===== src/rtl/multicycle_control_if.sv =====
// Bus between the multicycle sequencer and the datapath/memory side.
// Handshake: mem_read / mem_write are requests; once raised they stay
// high and unchanged until a cycle in which mem_ready is also high, and
// that cycle is the one in which the transfer completes.
interface multicycle_control_if #(
    parameter int CNT_W = 16
);
    logic [3:0]       opcode;
    logic             mem_ready;
    logic             pc_write;
    logic             pc_write_cond;
    logic             ir_write;
    logic             mem_read;
    logic             mem_write;
    logic             iord;
    logic             reg_write;
    logic             reg_dst;
    logic             mem_to_reg;
    logic             alu_src_a;
    logic [1:0]       alu_src_b;
    logic [1:0]       alu_op;
    logic [1:0]       pc_source;
    logic [3:0]       state;
    logic [CNT_W-1:0] instr_count;
    logic             error;
    logic             trap;

    // Sequencer side
    modport master (
        input  opcode, mem_ready,
        output pc_write, pc_write_cond, ir_write, mem_read, mem_write, iord,
               reg_write, reg_dst, mem_to_reg, alu_src_a, alu_src_b, alu_op,
               pc_source, state, instr_count, error, trap
    );

    // Datapath / memory side
    modport slave (
        output opcode, mem_ready,
        input  pc_write, pc_write_cond, ir_write, mem_read, mem_write, iord,
               reg_write, reg_dst, mem_to_reg, alu_src_a, alu_src_b, alu_op,
               pc_source, state, instr_count, error, trap
    );
endinterface


===== src/rtl/multicycle_control.sv =====
// Multicycle sequencer for the 16-bit processor: FETCH/DECODE/EXECUTE/MEM/WB
// over one shared memory port and one ALU, with memory-timeout detection
// and a retired-instruction counter.
// Build option: define ILLEGAL_TRAP_EN to send opcodes 0101..1111 to a
// sticky TRAP state; otherwise they execute as R-type and trap stays 0.
module multicycle_control #(
    parameter int MEM_WAIT_MAX = 15,
    parameter int CNT_W        = 16
) (
    input  logic                 clock,
    input  logic                 reset_n,
    multicycle_control_if.master bus
);
    localparam logic [7:0] WAIT_LIMIT = 8'(MEM_WAIT_MAX);

    typedef enum logic [3:0] {
        S_IDLE   = 4'd0,
        S_FETCH  = 4'd1,
        S_DECODE = 4'd2,
        S_ADDR   = 4'd3,
        S_MEM_RD = 4'd4,
        S_MEM_WR = 4'd5,
        S_WB_MEM = 4'd6,
        S_EXEC_R = 4'd7,
        S_WB_R   = 4'd8,
        S_BRANCH = 4'd9,
        S_JUMP   = 4'd10,
        S_ERROR  = 4'd11
`ifdef ILLEGAL_TRAP_EN
        , S_TRAP = 4'd12
`endif
    } state_t;

    // Registered control word; 'fetch' marks the FETCH state so ir_write and
    // the PC increment can follow mem_ready within the same cycle.
    typedef struct packed {
        logic       pc_write;
        logic       pc_write_cond;
        logic       fetch;
        logic       mem_read;
        logic       mem_write;
        logic       iord;
        logic       reg_write;
        logic       reg_dst;
        logic       mem_to_reg;
        logic       alu_src_a;
        logic [1:0] alu_src_b;
        logic [1:0] alu_op;
        logic [1:0] pc_source;
        logic       error;
`ifdef ILLEGAL_TRAP_EN
        logic       trap;
`endif
    } ctl_t;

    state_t           state_q;
    state_t           next_state;
    ctl_t             ctl_q;
    logic [7:0]       wait_cnt;
    logic [CNT_W-1:0] instr_cnt;
    logic             wait_hit;
    logic             retire;

    // Control word for the state being entered
    function automatic ctl_t decode(input state_t s);
        ctl_t c;
        c = '0;
        case (s)
            S_FETCH:  begin c.fetch = 1'b1; c.mem_read = 1'b1; c.alu_src_b = 2'b01; end
            S_DECODE: c.alu_src_b = 2'b11;
            S_ADDR:   begin c.alu_src_a = 1'b1; c.alu_src_b = 2'b10; end
            S_MEM_RD: begin c.mem_read = 1'b1; c.iord = 1'b1; end
            S_MEM_WR: begin c.mem_write = 1'b1; c.iord = 1'b1; end
            S_WB_MEM: begin c.reg_write = 1'b1; c.mem_to_reg = 1'b1; end
            S_EXEC_R: begin c.alu_src_a = 1'b1; c.alu_op = 2'b10; end
            S_WB_R:   begin c.reg_write = 1'b1; c.reg_dst = 1'b1; end
            S_BRANCH: begin
                c.alu_src_a     = 1'b1;
                c.alu_op        = 2'b01;
                c.pc_write_cond = 1'b1;
                c.pc_source     = 2'b01;
            end
            S_JUMP:   begin c.pc_write = 1'b1; c.pc_source = 2'b10; c.alu_op = 2'b11; end
            S_ERROR:  c.error = 1'b1;
`ifdef ILLEGAL_TRAP_EN
            S_TRAP:   c.trap = 1'b1;
`endif
            default:  ;
        endcase
        return c;
    endfunction

    assign wait_hit = (wait_cnt == WAIT_LIMIT);
    assign retire   = (state_q == S_WB_MEM) || (state_q == S_WB_R) ||
                      (state_q == S_BRANCH) || (state_q == S_JUMP) ||
                      ((state_q == S_MEM_WR) && bus.mem_ready);

    // Next-state selection; a ready memory beats a timeout on the limit cycle
    always_comb begin
        next_state = state_q;
        case (state_q)
            S_IDLE:   next_state = S_FETCH;
            S_FETCH:  begin
                if (bus.mem_ready)  next_state = S_DECODE;
                else if (wait_hit)  next_state = S_ERROR;
            end
            S_DECODE: begin
                case (bus.opcode)
                    4'b0000: next_state = S_JUMP;
                    4'b0001: next_state = S_EXEC_R;
                    4'b0010,
                    4'b0011: next_state = S_ADDR;
                    4'b0100: next_state = S_BRANCH;
                    default: begin
`ifdef ILLEGAL_TRAP_EN
                        next_state = S_TRAP;
`else
                        next_state = S_EXEC_R;
`endif
                    end
                endcase
            end
            S_ADDR:   next_state = (bus.opcode == 4'b0011) ? S_MEM_WR : S_MEM_RD;
            S_MEM_RD: begin
                if (bus.mem_ready)  next_state = S_WB_MEM;
                else if (wait_hit)  next_state = S_ERROR;
            end
            S_MEM_WR: begin
                if (bus.mem_ready)  next_state = S_FETCH;
                else if (wait_hit)  next_state = S_ERROR;
            end
            S_WB_MEM: next_state = S_FETCH;
            S_EXEC_R: next_state = S_WB_R;
            S_WB_R:   next_state = S_FETCH;
            S_BRANCH: next_state = S_FETCH;
            S_JUMP:   next_state = S_FETCH;
            S_ERROR:  next_state = S_ERROR;
`ifdef ILLEGAL_TRAP_EN
            S_TRAP:   next_state = S_TRAP;
`endif
            default:  next_state = S_IDLE;
        endcase
    end

    // State, registered controls, wait counter and retire counter
    always_ff @(posedge clock or negedge reset_n) begin
        if (!reset_n) begin
            state_q   <= S_IDLE;
            ctl_q     <= '0;
            wait_cnt  <= 8'd0;
            instr_cnt <= '0;
        end else begin
            state_q <= next_state;
            ctl_q   <= decode(next_state);
            if ((next_state != state_q) &&
                ((next_state == S_FETCH) || (next_state == S_MEM_RD) || (next_state == S_MEM_WR)))
                wait_cnt <= 8'd0;
            else if (((state_q == S_FETCH) || (state_q == S_MEM_RD) || (state_q == S_MEM_WR)) &&
                     !bus.mem_ready)
                wait_cnt <= wait_cnt + 8'd1;
            if (retire)
                instr_cnt <= instr_cnt + CNT_W'(1);
        end
    end

    assign bus.pc_write      = ctl_q.pc_write | (ctl_q.fetch & bus.mem_ready);
    assign bus.ir_write      = ctl_q.fetch & bus.mem_ready;
    assign bus.pc_write_cond = ctl_q.pc_write_cond;
    assign bus.mem_read      = ctl_q.mem_read;
    assign bus.mem_write     = ctl_q.mem_write;
    assign bus.iord          = ctl_q.iord;
    assign bus.reg_write     = ctl_q.reg_write;
    assign bus.reg_dst       = ctl_q.reg_dst;
    assign bus.mem_to_reg    = ctl_q.mem_to_reg;
    assign bus.alu_src_a     = ctl_q.alu_src_a;
    assign bus.alu_src_b     = ctl_q.alu_src_b;
    assign bus.alu_op        = ctl_q.alu_op;
    assign bus.pc_source     = ctl_q.pc_source;
    assign bus.error         = ctl_q.error;
    assign bus.state         = state_q;
    assign bus.instr_count   = instr_cnt;
`ifdef ILLEGAL_TRAP_EN
    assign bus.trap          = ctl_q.trap;
`else
    assign bus.trap          = 1'b0;
`endif
endmodule


===== src/flat_wrapper.sv =====
// flat-port wrapper written by rule: the top's interface ports become plain ports
module multicycle_control_flat 
#(
    parameter int MEM_WAIT_MAX = 15,
    parameter int CNT_W        = 16
)
  (clock, reset_n, bus_opcode, bus_mem_ready, bus_pc_write, bus_pc_write_cond, bus_ir_write, bus_mem_read, bus_mem_write, bus_iord, bus_reg_write, bus_reg_dst, bus_mem_to_reg, bus_alu_src_a, bus_alu_src_b, bus_alu_op, bus_pc_source, bus_state, bus_instr_count, bus_error, bus_trap);
  multicycle_control_if #(.CNT_W(CNT_W)) bus_i ();
  input  logic clock;
  input  logic reset_n;
  input wire logic [$bits(bus_i.opcode)-1:0] bus_opcode;
  input wire logic [$bits(bus_i.mem_ready)-1:0] bus_mem_ready;
  output wire logic [$bits(bus_i.pc_write)-1:0] bus_pc_write;
  output wire logic [$bits(bus_i.pc_write_cond)-1:0] bus_pc_write_cond;
  output wire logic [$bits(bus_i.ir_write)-1:0] bus_ir_write;
  output wire logic [$bits(bus_i.mem_read)-1:0] bus_mem_read;
  output wire logic [$bits(bus_i.mem_write)-1:0] bus_mem_write;
  output wire logic [$bits(bus_i.iord)-1:0] bus_iord;
  output wire logic [$bits(bus_i.reg_write)-1:0] bus_reg_write;
  output wire logic [$bits(bus_i.reg_dst)-1:0] bus_reg_dst;
  output wire logic [$bits(bus_i.mem_to_reg)-1:0] bus_mem_to_reg;
  output wire logic [$bits(bus_i.alu_src_a)-1:0] bus_alu_src_a;
  output wire logic [$bits(bus_i.alu_src_b)-1:0] bus_alu_src_b;
  output wire logic [$bits(bus_i.alu_op)-1:0] bus_alu_op;
  output wire logic [$bits(bus_i.pc_source)-1:0] bus_pc_source;
  output wire logic [$bits(bus_i.state)-1:0] bus_state;
  output wire logic [$bits(bus_i.instr_count)-1:0] bus_instr_count;
  output wire logic [$bits(bus_i.error)-1:0] bus_error;
  output wire logic [$bits(bus_i.trap)-1:0] bus_trap;
  assign bus_i.opcode = bus_opcode;
  assign bus_i.mem_ready = bus_mem_ready;
  assign bus_pc_write = bus_i.pc_write;
  assign bus_pc_write_cond = bus_i.pc_write_cond;
  assign bus_ir_write = bus_i.ir_write;
  assign bus_mem_read = bus_i.mem_read;
  assign bus_mem_write = bus_i.mem_write;
  assign bus_iord = bus_i.iord;
  assign bus_reg_write = bus_i.reg_write;
  assign bus_reg_dst = bus_i.reg_dst;
  assign bus_mem_to_reg = bus_i.mem_to_reg;
  assign bus_alu_src_a = bus_i.alu_src_a;
  assign bus_alu_src_b = bus_i.alu_src_b;
  assign bus_alu_op = bus_i.alu_op;
  assign bus_pc_source = bus_i.pc_source;
  assign bus_state = bus_i.state;
  assign bus_instr_count = bus_i.instr_count;
  assign bus_error = bus_i.error;
  assign bus_trap = bus_i.trap;
  multicycle_control #(.MEM_WAIT_MAX(MEM_WAIT_MAX), .CNT_W(CNT_W)) u_core (.clock(clock), .reset_n(reset_n), .bus(bus_i));
endmodule

===== config.mk =====
export PLATFORM = ihp-sg13g2
export DESIGN_NAME = multicycle_control_flat
export DESIGN_NICKNAME = d
export VERILOG_FILES = /design/src/rtl/multicycle_control_if.sv /design/src/rtl/multicycle_control.sv /design/src/flat_wrapper.sv
export SDC_FILE = /design/constraint.sdc
export NUM_CORES = 1
export LEC_CHECK = 0
export ABC_CLOCK_PERIOD_IN_PS = 1800
export BUFFER_PORTS_ARGS = -buffer_cell sg13g2_buf_4
export CELL_PAD_IN_SITES_DETAIL_PLACEMENT = 0
export CELL_PAD_IN_SITES_GLOBAL_PLACEMENT = 1
export CORE_AREA = 24 24 123 126
export DETAILED_ROUTE_END_ITERATION = 16
export DIE_AREA = 0 0 147 150
export GPL_TIMING_DRIVEN = 0
export HOLD_SLACK_MARGIN = 0.02
export MAX_ROUTING_LAYER = Metal4
export PLACE_DENSITY = 0.91
export SYNTH_ARGS = -nofsm -noshare
export SYNTH_HDL_FRONTEND = slang
export SYNTH_SLANG_ARGS = --single-unit

===== constraint.sdc =====
create_clock -name clock -period 1.8 [get_ports clock]
set_clock_uncertainty 0.2 [all_clocks]
set_input_delay 0.09 -clock clock [delete_from_list [all_inputs] [get_ports clock]]
set_output_delay 0.09 -clock clock [all_outputs]
set_load 0.01 [all_outputs]

==> results of run 1 <==
[per-stage QoR]
stage | utilization [%] | power, mW
after floorplan | - | 2.455
after global placement | 50.37 | 2.885
after detailed placement | 51.34 | 2.929
after CTS | 54.42 | 3.391
after global routing | 55.19 | 3.630
final | 55.19 | 3.425
[path summary, 6_finish.rpt]
path                                       startpoint                         end  slack, ns  depth (start not counted)
max in group asynchronous                     reset_n            u_core.bus.error       0.76                          4
max                               u_core.bus.state[1]          u_core.wait_cnt[7]       0.13                         11
min in group asynchronous                     reset_n         u_core.bus.state[3]       0.05                          2
min reg2reg                u_core.bus.instr_count[11]  u_core.bus.instr_count[11]       0.10                          1
max reg2reg                       u_core.bus.state[1]          u_core.wait_cnt[7]       0.13                         11
min                                     bus_opcode[1]        u_core.bus.alu_op[1]       0.03                          5
[Yosys cell counts (all sizes together)]
| master | number | share of area (%) |
|---|---|---|
| buf | 15 | 4.1 |
| and3 | 4 | 1.2 |
| a21o | 12 | 3.6 |
| nand3b | 9 | 2.7 |
| a221oi | 4 | 1.4 |
| xnor2 | 19 | 6.4 |
| or3 | 1 | 0.34 |
| nor3 | 4 | 0.85 |
| inv | 11 | 1.4 |
| a21oi | 5 | 1.1 |
| nand4 | 7 | 1.8 |
| nor4 | 4 | 1.3 |
| xor2 | 11 | 3.7 |
| dfrbpq | 43 | 49 |
| nor2b | 5 | 1.1 |
| or2 | 6 | 1.3 |
| nand2 | 19 | 3.4 |
| o21ai | 8 | 1.7 |
| nor2 | 19 | 3.2 |
| or4 | 1 | 0.34 |
| nand2b | 9 | 1.9 |
| tielo | 1 | 0.17 |
| nand3 | 22 | 4.7 |
| and2 | 6 | 1.3 |
| and4 | 4 | 1.4 |
| a22oi | 3 | 0.76 |
[metal layers]
metal / track usage [%] / part of all wire [%] / wire length [microns]
Metal2: 13.67 / 52 / 4440
Metal3: 8.820 / 45 / 3863
Metal4: 0.1703 / 2.3 / 192
Metal5: - / 0 / 0
[cell type report]
| type | instances | share of cell area (%) |
|---|---|---|
| Clock inverter | 5 | 0.5074 |
| Multi-Input combinational cell | 182 | 36.60 |
| Sequential cell | 43 | 39.31 |
| Buffer | 15 | 3.248 |
| Inverter | 11 | 1.116 |
| Tie cell | 1 | 0.1353 |
| Timing Repair Buffer | 70 | 16.64 |
| Clock buffer | 9 | 2.436 |
[timing repair]
item / CTS / global route
gates resized for setup: 3 / 13
setup buffers: 6 / 4
pin swaps: 4 / 4
endpoints found under the setup margin: 8 / 21
endpoints found under the hold margin: 5 / 0
hold buffers: 5 / 0
[tightest hold or removal path, delay by kind of cell]
family | cells | cell delay [ns]
AO/OA/AOI/OAI | 2 | 0.16
buffers and inverters | 1 | 0.07
AND/OR/NAND/NOR | 2 | 0.10
[power by group]
group          switching, mW  total, mW  internal (mW)
logic                  0.661       1.32          0.659
clock network          0.223      0.415          0.192
registers             0.0998       1.69           1.59
[logic make-up (layout without fill, tap and decap cells)]
kind of cell | count (synthesis) | in the layout | synth area share, %
simple gates | 120 | 120 | 26.63
compound gates | 32 | 32 | 8.423
buf+inv | 26 | 110 | 5.462
other cells | 1 | 1 | 0.1694
flops | 43 | 43 | 49.15
xor+xnor | 30 | 30 | 10.16
==> impl_metrics.json, run 1 <==
{
  "outcome": "finished, final reports clean",
  "startpoint_type": "flop",
  "clkTransAtPathRegs_ns": 0.04,
  "cts_made_buffers": 9,
  "antenna_found_initial": 0,
  "cp-end-kind": "flop",
  "whs_ns": 0.03244,
  "finalWorstSetupSlack_ns": 0.1292,
  "fin_area_sq_um": 5363,
  "die_w_microns": 147,
  "final_nets": 340,
  "irDropWorstVdd_v": 0.009125,
  "drive_gt1_share_pct": 23.51,
  "drc": 0,
  "p_leak_nw": 301.1,
  "via_per_inst": 5.976,
  "core_area_sq_um": 9718,
  "grt_start_max_net_pins": 9,
  "root_buffer": "buf_4",
  "numClockSinks": 43,
  "mostFrequentLayoutCell": "buf_4",
  "maxSlewViolCount": 0,
  "htreeDepth": 3,
  "die_area_sq_um": 22050,
  "grt_usage_pct": 7.680,
  "totalWireLength_mm": 8.496,
  "worstMarginPinSlew_ns": 0.2480,
  "critical_path.max_fanout": 8,
  "ios": 45,
  "wl_per_cell_microns": 25.29,
  "hold_viol": 0,
  "syn_area_per_cell_sq_um": 17.01,
  "tns_ns": 0,
  "synth_fp_nets": 259,
  "multi_input_area_sq_um": 1963,
  "final_antenna_net_count": 0,
  "yosys_warnings": 1,
  "placed_area_sq_um": 4990,
  "relSlewSlack_pct": 90.11,
  "syn_inst": 252,
  "tapCellCount": 0,
  "largest_reg_flops": 16,
  "ys_seq_elements": 43,
  "yosysSeqAreaShare_pct": 49.15,
  "critical_path_class": "flop to flop",
  "cp_slowest_cell": "a221oi_1",
  "initial_core_util_pct": 44.10,
  "stdcell_count": 336,
  "cp.arrival_ns": 1.58,
  "rsz0062_at_grt": "no",
  "slowest_delay_ns": 0.24,
  "place.gp.congestion": 0.6076,
  "cts_tree": "done",
  "syn_to_final_growth_pct": 25.15,
  "vias": 2008,
  "fp-row-count": 26,
  "clk_latency_ns": 0.23,
  "die_y_microns": 150,
  "regArea_sq_um": 2108,
  "grt_pass1_wl_mm": 13.62,
  "drv_cap": 0,
  "critPathTopFamily": "buffers and inverters",
  "drv_fanout": 0,
  "dp_hpwl_mm": 6.332,
  "required_ns": 1.71,
  "worstPathCellList": "buf_8, buf_4, nor2b_2, buf_1, nand2_1, o21ai_1, a221oi_1, buf_4, buf_4, a21o_1, nand3_1",
  "powerDensity_nw_per_um2": 638.6,
  "hold_path_class": "input pin to flop",
  "overflow": 0,
  "period_needed_ns": 1.671,
  "grt_pass1_vias": 2144,
  "cpMostUsedCell": "buf_4",
  "dp_cells": 307,
  "n_fill_cell": 558,
  "antenna_cells": 0,
  "firstDrtPassIters": 4,
  "clk_path_buf_depth": 2,
  "port_buffers": 42,
  "max_freq_ghz": 0.5985,
  "yosysUniqueCellTypes": 32,
  "setup_violations": 0,
  "layout_common_cells": "buf_4, dfrbpq_1, nand3_1",
  "pre_cts_ws_ns": -0.2933,
  "drtIter0Drc": 95,
  "syn_area_sq_um": 4286,
  "worst-path-buf-inv": 5,
  "timing.final.crit_share_pct": 92.82
}
(Power assumes the default switching activity.)
==> inputs of run 2 (changes only) <==
Settings changed: ABC_AREA set to 1, CORE_AREA 24 24 123 126 to 24 24 119 122, DIE_AREA 0 0 147 150 to 0 0 143 146.
==> impl_metrics.json, run 2 <==
{
  "outcome": "finished, final reports clean",
  "die_w_microns": 143,
  "setup_violations": 0,
  "grt_pass1_vias": 1656,
  "antenna_cells": 0,
  "tns_ns": 0,
  "multi_input_area_sq_um": 1422,
  "irDropWorstVdd_v": 0.004860,
  "stdcell_count": 321,
  "relSlewSlack_pct": 90.79,
  "min_delay_path_depth": 4,
  "syn_area_per_cell_sq_um": 16.31,
  "clk_latency_ns": 0.22,
  "pre_cts_ws_ns": 0.01416,
  "place.gp.congestion": 0.5931,
  "yosys-top-cells-area": "dfrbpq_1, xnor2_1, nand2_1",
  "max_freq_ghz": 0.5819,
  "largest_reg_flops": 16,
  "drtIter0Drc": 113,
  "die_y_microns": 146,
  "mostFrequentLayoutCell": "buf_4",
  "layout_common_cells": "buf_4, dfrbpq_1, buf_1",
  "ios": 45,
  "yosys_warnings": 1,
  "ys_seq_elements": 43,
  "numClockSinks": 43,
  "vias": 1688,
  "core_area_sq_um": 8936,
  "cpMostUsedCell": "buf_1",
  "netlist_top_cells_count": "dfrbpq_1, nand2_1, inv_1",
  "p_leak_nw": 286.3,
  "yosysMostFrequentCell": "dfrbpq_1",
  "syn_to_final_growth_pct": 28.68,
  "syn_area_sq_um": 3783,
  "yosysSeqAreaShare_pct": 55.68,
  "r2r_cells": 14,
  "critical_path_class": "flop to flop",
  "fp-row-count": 25,
  "htreeDepth": 3,
  "synth_top_cell_by_area": "dfrbpq_1",
  "critPathTopFamily": "simple AND/OR/NAND/NOR gates",
  "yosysUniqueCellTypes": 24,
  "root_buffer": "buf_4",
  "cp-end-kind": "flop",
  "tapCellCount": 0,
  "synthFlopType": "dfrbpq_1",
  "wl_per_cell_microns": 21.45,
  "drc": 0,
  "power_mw": 3.187,
  "totalWireLength_mm": 6.885,
  "clkTransAtPathRegs_ns": 0.04,
  "finalWorstSetupSlack_ns": 0.08141,
  "r2r-start": "u_core.bus.state[3]",
  "hold_path_class": "input pin to flop",
  "drv_fanout": 0,
  "dp_hpwl_mm": 5.351,
  "firstDrtPassIters": 4,
  "antenna_found_initial": 0,
  "worstMarginPinSlew_ns": 0.2310,
  "timing.final.crit_share_pct": 95.48,
  "maxSlewViolCount": 0,
  "die_area_sq_um": 20880,
  "drv_cap": 0,
  "startpoint_type": "flop",
  "grt_usage_pct": 6.338,
  "required_ns": 1.70,
  "r2r_slack_ns": 0.08,
  "grt_start_max_net_pins": 9,
  "utilization_pct": 54.48,
  "regArea_sq_um": 2114,
  "grt_pass1_wl_mm": 10.68,
  "via_per_inst": 5.259,
  "synth_top_area_share_pct": 55.68,
  "n_fill_cell": 496,
  "final_nets": 325,
  "worstPathCellList": "inv_4, nand3_1, nand2_1, nand2_2, nand2_2, nand3_1, nor3_2, buf_1, buf_1, buf_1, buf_1, buf_1, buf_1, xor2_1",
  "hold_viol": 0,
  "cp_slowest_cell": "dfrbpq_2",
  "startpoint": "u_core.bus.state[3]",
  "initial_core_util_pct": 42.34,
  "cts_tree": "done",
  "final_antenna_net_count": 0,
  "worst-path-buf-inv": 7,
  "min_to": "u_core.bus.alu_op[1]",
  "hold_start": "bus_opcode[3]",
  "powerDensity_nw_per_um2": 654.6,
  "cp.arrival_ns": 1.62,
  "critical_path.max_fanout": 5,
  "dp_cells": 283,
  "drive_gt1_share_pct": 25.55,
  "cts_made_buffers": 9,
  "overflow": 0,
  "synth_fp_nets": 239,
  "syn_inst": 232,
  "port_buffers": 43,
  "slowest_delay_ns": 0.23,
  "reg2reg_to": "u_core.bus.instr_count[10]",
  "period_needed_ns": 1.719,
  "clk_path_buf_depth": 2
}
==> run 2: changes by cell type in the layout (fill, tap and decap cells not counted), sizes merged, moves of 8 or more <==
cell / delta
a21o: -12
a21oi: +10
inv: +21
nand2: +17
nand3b: -8
==> run 2: worst max-delay path by stage <==
stage                     cells past startpoint  slack (ns)                         end
after global placement                       10        0.04  u_core.bus.instr_count[15]
final                                        14        0.08  u_core.bus.instr_count[10]
after detailed placement                     10        0.01  u_core.bus.instr_count[15]
after floorplan                              10        0.27  u_core.bus.instr_count[15]
after CTS                                    10       0.003  u_core.bus.instr_count[15]
after global routing                         13       -0.03  u_core.bus.instr_count[10]
==> run 2: worst min-delay path: cells and delay by family <==
family          cells  cell delay (ns)
simple gates        2             0.19
compound gates      1             0.06
buf+inv             1             0.07
==> run 2: cell families after synthesis <==
| kind of cell | synth area share [%] |
|---|---|
| AND/OR/NAND/NOR | 23.45 |
| AO/OA/AOI/OAI | 5.755 |
| buffers and inverters | 6.859 |
| flip-flops | 55.68 |
| other | 0.1918 |
| XOR/XNOR | 8.058 |
==> run 2: area by class of cell <==
| type | instances | share of cell area [%] |
|---|---|---|
| inverter | 32 | 3.914 |
| multi-input combinational | 147 | 29.22 |
| clock buffer | 9 | 2.684 |
| buffer | 9 | 1.528 |
| tie | 1 | 0.1491 |
| sequential | 43 | 43.42 |
| timing repair buffer | 75 | 18.52 |
| clock inverter | 5 | 0.5591 |
==> run 2: timing repair <==
action,in CTS,in global routing
setup buffers,0,19
hold buffers,5,0
endpoints found under the setup margin,0,12
endpoints found under the hold margin,6,0
gates resized for setup,0,8
==> run 2: layer usage <==
| layer | track usage, % | wire length [microns] | vias up |
|---|---|---|---|
| Metal1 | - | - | 932 |
| Metal2 | 11.57 | 3862 | 742 |
| Metal3 | 7.219 | 2964 | 14 |
| Metal4 | 0 | 59 | 0 |
| Metal5 | - | 0 | - |
==> run 2: metrics by stage <==
step           hold slack [ns]  instance area [sq um]
2_1_floorplan         -0.01299                   3783
3_3_place_gp           0.08550                   4407
3_5_place_dp           0.09181                   4465
4_1_cts                0.03876                   4705
5_1_grt                0.06174                   4868
6_report               0.04681                   4868
==> run 2: power breakdown <==
group          internal, mW  switching (mW)  total, mW
clock network         0.192           0.205      0.397
logic                 0.473           0.625       1.10
registers              1.59           0.103       1.69
total                  2.25           0.933       3.19
==> inputs of run 3 (changes only) <==
==> constraint.sdc (replaced) <==
create_clock -name clock -period 1.8 [get_ports clock]
set_clock_uncertainty 0.2 [all_clocks]
set_input_delay 0.18 -clock clock [delete_from_list [all_inputs] [get_ports clock]]
set_output_delay 0.18 -clock clock [all_outputs]
set_load 0.01 [all_outputs]
==> impl_metrics.json, run 3 (same netlist as run 2, synthesis figures left out) <==
{
  "r2r_cells": 14,
  "critPathTopFamily": "simple AND/OR/NAND/NOR gates",
  "die_area_sq_um": 20880,
  "numClockSinks": 43,
  "grt_start_max_net_pins": 9,
  "cp_slowest_cell": "dfrbpq_2",
  "core_area_sq_um": 8936,
  "p_leak_nw": 287.5,
  "totalWireLength_mm": 6.828,
  "startpoint": "u_core.bus.state[3]",
  "place.gp.congestion": 0.5931,
  "worstPathCellList": "inv_4, nand3_1, nand2_1, nand2_2, nand2_2, nand3_1, nor3_2, buf_1, buf_1, buf_1, buf_1, buf_1, buf_1, xor2_1",
  "startpoint_type": "flop",
  "max_freq_ghz": 0.5856,
  "final_nets": 324,
  "fp-row-count": 25,
  "cp.depth": 14,
  "outcome": "finished, final reports clean",
  "clk_latency_ns": 0.22,
  "tapCellCount": 0,
  "firstDrtPassIters": 4,
  "wl_metal3_mm": 2.963,
  "critical_path_class": "flop to flop",
  "antenna_found_initial": 0,
  "slowest_delay_ns": 0.23,
  "cp.arrival_ns": 1.61,
  "cp-end-kind": "flop",
  "drv_fanout": 0,
  "die_y_microns": 146,
  "hold_viol": 0,
  "utilization_pct": 53.99,
  "root_buffer": "buf_4",
  "drtIter0Drc": 93,
  "maxSlewViolCount": 0,
  "die_w_microns": 143,
  "clk_path_buf_depth": 2,
  "cts_tree": "done",
  "r2r_slack_ns": 0.09,
  "ios": 45,
  "setup_violations": 0,
  "largest_reg_flops": 16,
  "dr_wl_metal4_microns": 63,
  "dp_hpwl_mm": 5.351,
  "worstMarginPinSlew_ns": 0.2301,
  "finalWorstSetupSlack_ns": 0.09224,
  "powerDensity_nw_per_um2": 659.5,
  "initial_core_util_pct": 42.34,
  "drive_gt1_share_pct": 25.00,
  "cp-endpoint": "u_core.bus.instr_count[10]",
  "hold_path_class": "input pin to asynchronous set/reset pin",
  "drv_cap": 0,
  "wl_per_cell_microns": 21.34,
  "cpMostUsedCell": "buf_1",
  "reg2reg_to": "u_core.bus.instr_count[10]",
  "wirelength_metal2_mm": 3.801,
  "mostFrequentLayoutCell": "buf_4",
  "port_buffers": 43,
  "layout_common_cells": "buf_4, dfrbpq_1, buf_1",
  "timing.final.crit_share_pct": 94.88,
  "r2r-start": "u_core.bus.state[3]",
  "required_ns": 1.70,
  "final_antenna_net_count": 0,
  "pre_cts_ws_ns": 0.01416,
  "vias": 1683,
  "n_fill_cell": 502,
  "worst-path-buf-inv": 7,
  "grt_pass1_wl_mm": 10.59,
  "grt_usage_pct": 6.278,
  "irDropWorstVdd_v": 0.004852,
  "critical_path.max_fanout": 5,
  "cts_made_buffers": 9,
  "htreeDepth": 3,
  "overflow": 0,
  "syn_to_final_growth_pct": 27.53,
  "period_needed_ns": 1.708,
  "antenna_cells": 0,
  "clkTransAtPathRegs_ns": 0.04,
  "grt_pass1_vias": 1650,
  "drc": 0,
  "relSlewSlack_pct": 90.82,
  "via_per_inst": 5.259
}
==> run 3: cell count changes in the layout (fill, tap and decap cells not counted), sizes merged <==
| cell | previous run | this run |
|---|---|---|
| dlygate4sd3 | 5 | 2 |
| buf | 88 | 90 |
==> run 3: timing repair <==
action,CTS,global route
resized for setup,0,6
endpoints found under the setup margin,0,12
setup buffers,0,21
hold endpoints to repair,2,0
hold buffers,2,0
==> run 3: worst min-delay path by stage <==
| stage | startpoint | to | slack (ns) | cells past startpoint |
|---|---|---|---|---|
| 2_1_floorplan | reset_n | u_core.bus.alu_op[0] | 0.08 | 0 |
| 3_3_place_gp | u_core.bus.instr_count[11] | u_core.bus.instr_count[11] | 0.09 | 1 |
| 3_5_place_dp | u_core.bus.instr_count[4] | u_core.bus.instr_count[4] | 0.09 | 1 |
| 4_1_cts | reset_n | u_core.wait_cnt[1] | 0.07 | 2 |
| 5_1_grt | reset_n | u_core.wait_cnt[1] | 0.07 | 2 |
| 6_report | reset_n | u_core.bus.instr_count[15] | 0.07 | 2 |
==> run 3: metal layers <==
layer   GRT usage (%)  part of all wire, %  up-vias
Metal3          7.237                   43       13
Metal5              -                    0        -
Metal1              -                    -      931
Metal4              0                 0.92        0
Metal2          11.35                   56      739
==> run 3: cell type report <==
| type | instances | area, sq um | share of cell area [%] |
|---|---|---|---|
| Sequential cell | 43 | 2114 | 43.81 |
| Multi-Input combinational cell | 147 | 1413 | 29.30 |
| Timing Repair Buffer | 74 | 867.3 | 17.98 |
| Inverter | 32 | 190.5 | 3.949 |
| Clock buffer | 9 | 130.6 | 2.708 |
| Buffer | 9 | 74.39 | 1.542 |
| Clock inverter | 5 | 27.22 | 0.5641 |
| Tie cell | 1 | 7.258 | 0.1504 |
==> run 3: where the power goes <==
group	switching [mW]	total, mW	internal [mW]
clock	0.205	0.397	0.192
sequential	0.0991	1.69	1.59
combinational	0.622	1.10	0.476
==> run 3: per-stage QoR <==
stage	setup TNS, ns	instance area, sq um	instances	hold slack, ns	power, mW
after floorplan	0	3783	232	0.07701	2.321
after global placement	0	4407	275	0.08550	2.716
after detailed placement	0	4465	283	0.09181	2.747
after CTS	0	4656	299	0.07363	3.147
after global routing	-0.03174	4824	320	0.06740	3.385
final	0	4824	320	0.06713	3.182
